==> config.mk <==
export PLATFORM = asap7
export DESIGN_NAME = indexed_accum_table
export DESIGN_NICKNAME = d
export VERILOG_FILES = /design/src/rtl/indexed_accum_table.sv
export SDC_FILE = /design/constraint.sdc
export NUM_CORES = 2
export LEC_CHECK = 0
export ABC_AREA = 1
export BUFFER_PORTS_ARGS = -buffer_cell BUFx2_ASAP7_75t_R
export CAP_MARGIN = 0
export CELL_PAD_IN_SITES_DETAIL_PLACEMENT = 0
export CELL_PAD_IN_SITES_GLOBAL_PLACEMENT = 1
export CORE_MARGIN = 1
export CORE_UTILIZATION = 35
export CORNER = TC
export DETAILED_ROUTE_END_ITERATION = 8
export HOLD_SLACK_MARGIN = 15.0
export PLACE_DENSITY_LB_ADDON = 0.1
export SLEW_MARGIN = 20
export SYNTH_ARGS = -nofsm -noshare
export SYNTH_HDL_FRONTEND = slang
export SYNTH_SLANG_ARGS = --single-unit
==> constraint.sdc <==
# times in ps, capacitances in fF
create_clock -name clk -period 550 [get_ports clk]
set_input_delay 137.5 -clock clk [delete_from_list [all_inputs] [get_ports clk]]
set_output_delay 137.5 -clock clk [all_outputs]
set_load 3 [all_outputs]
==> src/rtl/indexed_accum_table.sv <==
// indexed_accum_table: indexed write/accumulate table with registered reads and a sequential sum engine
module indexed_accum_table #(
  parameter int DW = 32,
  parameter int NUM_INP = 8,
  parameter int AW = 3,
  parameter int SW = 35
) (
  input  logic          clk,
  input  logic          rst,
  input  logic          clr,
  input  logic          wr_en,
  input  logic          wr_mode,
  input  logic [AW-1:0] wr_idx,
  input  logic [DW-1:0] wr_data,
  input  logic          rd_en,
  input  logic [AW-1:0] rd_idx,
  output logic [DW-1:0] rd_data,
  output logic          rd_valid,
  input  logic          sum_start,
  output logic          sum_busy,
  output logic          sum_valid,
  output logic [SW-1:0] sum_data
);
  typedef enum logic [1:0] {IDLE, ACCUM, DONE} state_t;
  state_t state_q, state_d;
  logic [NUM_INP*DW-1:0] mem_q, mem_d;
  logic [DW-1:0] rd_data_q, rd_data_d, rd_sel, cur;
  logic rd_valid_q, rd_valid_d;
  logic [AW-1:0] ptr_q, ptr_d;
  logic [SW-1:0] acc_q, acc_d, sum_data_q, sum_data_d;
  always_comb begin
    mem_d = mem_q;
    rd_sel = '0;
    cur = '0;
    for (int i = 0; i < NUM_INP; i++) begin
      if (wr_en && 32'(wr_idx) == i) mem_d[i*DW +: DW] = wr_mode ? mem_q[i*DW +: DW] + wr_data : wr_data;
      if (32'(rd_idx) == i) rd_sel = mem_q[i*DW +: DW];
      if (32'(ptr_q) == i) cur = mem_q[i*DW +: DW];
    end
    if (clr) mem_d = '0;
    rd_data_d = rd_en ? rd_sel : rd_data_q;
    rd_valid_d = rd_en;
  end
  always_comb begin
    state_d = state_q;
    ptr_d = ptr_q;
    acc_d = acc_q;
    sum_data_d = sum_data_q;
    if (state_q == IDLE && sum_start) begin
      state_d = ACCUM;
      ptr_d = '0;
      acc_d = '0;
    end else if (state_q == ACCUM) begin
      acc_d = acc_q + SW'(cur);
      ptr_d = ptr_q + 1'b1;
      if (32'(ptr_q) == NUM_INP - 1) begin
        state_d = DONE;
        sum_data_d = acc_d;
      end
    end else if (state_q == DONE) begin
      state_d = IDLE;
    end
    if (clr && state_q != IDLE) begin
      state_d = IDLE;
      sum_data_d = sum_data_q;
    end
  end
  always_ff @(posedge clk) begin
    if (rst) begin
      state_q <= IDLE;
      mem_q <= '0;
      rd_data_q <= '0;
      rd_valid_q <= 1'b0;
      ptr_q <= '0;
      acc_q <= '0;
      sum_data_q <= '0;
    end else begin
      state_q <= state_d;
      mem_q <= mem_d;
      rd_data_q <= rd_data_d;
      rd_valid_q <= rd_valid_d;
      ptr_q <= ptr_d;
      acc_q <= acc_d;
      sum_data_q <= sum_data_d;
    end
  end
  assign rd_data = rd_data_q;
  assign rd_valid = rd_valid_q;
  assign sum_busy = state_q != IDLE;
  assign sum_valid = state_q == DONE;
  assign sum_data = sum_data_q;
endmodule
==> flow_summary.ini <==
[setup_path]
crit_end = acc_q[24]
rrSetupSlack_ps = 24
cp_max_fo = 11
worstSetupStartpoint = ptr_q[0]
r2r_start = ptr_q[0]
crit_arrival_ps = 609
critPathKind = reg2reg
r2r_end = acc_q[24]
startpoint_type = flop
cp-end-kind = flop
required_ps = 633
worstRegToRegCells = 17

[synthesis]
synthDistinctLibCells = 43
synth_area_leader_cell = DFFHQNx1
ys_seq_elements = 364
synth_cells = 5180
synth_ff_type = DFFHQNx1
ys_async_sr_fraction = 0
synth_warnings = 1
ys_seq_area_frac = 0.186
netlist_area_um2 = 572
ys_top_cells_by_area = DFFHQNx1 19%, NOR2x1 11%, AO21x1 9.2%, AOI21x1 7.9%, NAND2x1 7.3%
avgSynthCellArea_um2 = 0.110
synth_top_area_share = 0.186
syn_nets = 5242

[placement]
gp_congestion = 0.611
port-buffer-count = 114
place_inst = 5687
placed_area_um2 = 597
hpwl_um = 16200

[hold_path]
hold_class = reg2reg

[floorplan]
ios = 115
dieHeight_um = 42.4
core-area_mm2 = 0.00162
die_w_um = 42.4
fp-row-count = 149
die_area_mm2 = 0.00180
start_util = 0.352

[detailed_routing]
post_drt_wl_per_cell_um = 3.46
finalWirelength_um = 19800
m4_length_um = 2250
ant_nets = 0
via_count = 46800
drc = 0
viasPerCell = 8.16
m2Wirelength_um = 8860
dr_wl_m3_um = 8540
first_iter_violations = 745
firstDrtPassIters = 4

[sta]
post-route-min-period_ps = 526
final.period_utilization = 0.956
clock_skew_ps = 11.9
worstMarginPinSlew_ps = 189
fmax_mhz = 1900
max_slew_margin = 0.409
setup_viol = 0
slew_violations = 0
rsz0062_at_grt = no
finalHoldViolCount = 0
tns_ps = 0

[pwr]
power_leakage_nw = 572
ir_drop_v = 0.00229
p_per_area_mw_per_mm2 = 3650
p_total_mw = 2.23

[clock_tree]
clkLatencyLatePin_ps = 108
cts.sinks = 364
cts_setup_buffers = 0
cts_tree = done
clkTransAtPathRegs_ps = 17
ctsRootBufferMaster = BUFx8
htree_levels = 1
numCtsBuffers = 28
clock_path_buffers = 3

[status]
status = finished clean

[global_route]
grt_use_total = 0.128
grt_pass1_wl_um = 27200
grt_overflow = 0
first_global_vias = 40300
grt_max_degree = 74

[layout]
diodes = 0
stdcell_count = 5740
syn_to_final_growth_pct = 6.91
final_area_um2 = 611
final_nets = 5408
fillers = 8449
drive_gt1_frac = 0.243

[flow_run]
cap_violations = 0
[cell usage after synthesis, types with 3 or more instances]
| cell | number |
|---|---|
| XOR2x2 | 89 |
| NOR2x1 | 712 |
| XOR2x1 | 6 |
| NAND3x1 | 48 |
| OR3x1 | 121 |
| OA22x2 | 5 |
| NAND2x1 | 477 |
| AO22x1 | 45 |
| AND2x2 | 374 |
| BUFx6f | 11 |
| DFFHQNx1 | 364 |
| BUFx12f | 3 |
| AO21x1 | 600 |
| BUFx2 | 193 |
| FAx1 | 17 |
| AO221x1 | 42 |
| INVx2 | 11 |
| AND3x1 | 86 |
| INVx1 | 667 |
| XNOR2x2 | 208 |
| MAJx2 | 9 |
| AOI22x1 | 30 |
| OR2x2 | 26 |
| OA211x2 | 39 |
| BUFx3 | 13 |
| OA21x2 | 97 |
| BUFx4f | 6 |
| NOR3x1 | 3 |
| OR4x1 | 31 |
| AND4x1 | 24 |
| AOI21x1 | 389 |
| XNOR2x1 | 3 |
| OAI21x1 | 245 |
| OAI22x1 | 19 |
| NOR2x2 | 3 |
| AND5x1 | 14 |
| NAND2x2 | 7 |
| AOI221x1 | 137 |
[layout make-up]
type	count	area, µm²	share of cell area
Multi-Input combinational cell	3911	417	0.683
Sequential cell	364	106	0.174
Timing Repair Buffer	362	33.0	0.0540
Inverter	679	30.2	0.0495
Clock buffer	43	12.8	0.0210
Tap cell	373	10.9	0.0178
Clock inverter	8	0.642	0.00105
[cells in the final DEF, fill, tap and decap left out, types with 14 or more instances in the layout]
| cell | Yosys | layout |
|---|---|---|
| NOR2x1 | 712 | 711 |
| INVx1 | 667 | 655 |
| AO21x1 | 600 | 598 |
| NAND2x1 | 477 | 476 |
| AOI21x1 | 389 | 389 |
| AND2x2 | 374 | 374 |
| DFFHQNx1 | 364 | 364 |
| OAI21x1 | 245 | 245 |
| XNOR2x2 | 208 | 208 |
| BUFx3 | 13 | 203 |
| AOI221x1 | 137 | 137 |
| OR3x1 | 121 | 121 |
| BUFx2 | 193 | 114 |
| OA21x2 | 97 | 97 |
| XOR2x2 | 89 | 89 |
| AND3x1 | 86 | 86 |
| NAND3x1 | 48 | 48 |
| AO22x1 | 45 | 45 |
| AO221x1 | 42 | 42 |
| BUFx6f | 11 | 41 |
| OA211x2 | 39 | 39 |
| OR4x1 | 31 | 31 |
| AOI22x1 | 30 | 30 |
| OR2x2 | 26 | 26 |
| BUFx16f | 0 | 26 |
| AND4x1 | 24 | 24 |
| INVx2 | 11 | 20 |
| OAI22x1 | 19 | 19 |
| FAx1 | 17 | 17 |
| AND5x1 | 14 | 14 |
[power breakdown]
| part | internal [mW] | total (mW) | switching (mW) |
|---|---|---|---|
| clock | 0.504 | 0.858 | 0.354 |
| sequential | 0.807 | 0.827 | 0.0195 |
| combinational | 0.206 | 0.545 | 0.339 |
| total | 1.52 | 2.23 | 0.713 |
[worst min-delay path by stage]
stage          cells after the start        start  slack, ps          end
3_3_place_gp                       1  sum_data[1]         53  sum_data[1]
2_1_floorplan                      1  sum_data[1]         51  sum_data[1]
4_1_cts                            3    sum_start         44   state_q[0]
6_report                           1  sum_data[1]         53  sum_data[1]
5_1_grt                            3    sum_start         52   state_q[0]
3_5_place_dp                       1  sum_data[1]         53  sum_data[1]
[cell families (layout without fill, tap and decap cells)]
logic type | after synthesis | after routing | synth area share
xor+xnor | 306 | 306 | 0.0861
fa+ha+maj | 26 | 26 | 0.00814
flops | 364 | 364 | 0.186
simple gates | 1928 | 1928 | 0.305
compound gates | 1651 | 1651 | 0.331
buf+inv | 905 | 1092 | 0.0843
[state kept, by name, summed over array words and instances, names as in the netlist]
signal / cells
mem_q: 256
acc_q: 35
sum_data: 35
rd_data: 32
ptr_q: 3
state_q: 2
rd_valid: 1
[layer usage]
metal  up-vias  share of wire  track usage
M1       17500              -            -
M2       26700           0.45        0.330
M3        2434           0.43        0.233
M4         116           0.11       0.0517
M5           0         0.0095      0.00984
M6           0              0            0
M7           -              0            0
[critical path, stage by stage, from the launching register on]
cell	delay [ps]
DFFHQNx1	61
INVx2	36
AND3x1	43
BUFx6f	28
INVx2	27
OAI21x1	20
NOR2x1	26
AOI21x1	24
INVx1	14
NAND2x1	24
NOR2x1	26
NAND2x1	23
INVx1	20
AOI21x1	21
NAND2x1	19
AO21x1	28
XOR2x2	32
AOI21x1	13
[metrics by stage]
stage	hold WS, ps	utilization	setup slack [ps]
2_1_floorplan	51.4	-	-0.508
3_3_place_gp	52.8	0.368	-31.2
3_5_place_dp	53.4	0.368	-31.6
4_1_cts	44.5	0.376	16.7
5_1_grt	52.4	0.377	6.93
6_report	53.0	0.377	24.1
[what timing repair did]
| item | CTS | global route |
|---|---|---|
| hold buffers | 0 | 0 |
| setup endpoints to repair | 0 | 2 |
| resized for setup | 0 | 1 |
Note: power is estimated with default switching activity, not from simulation.
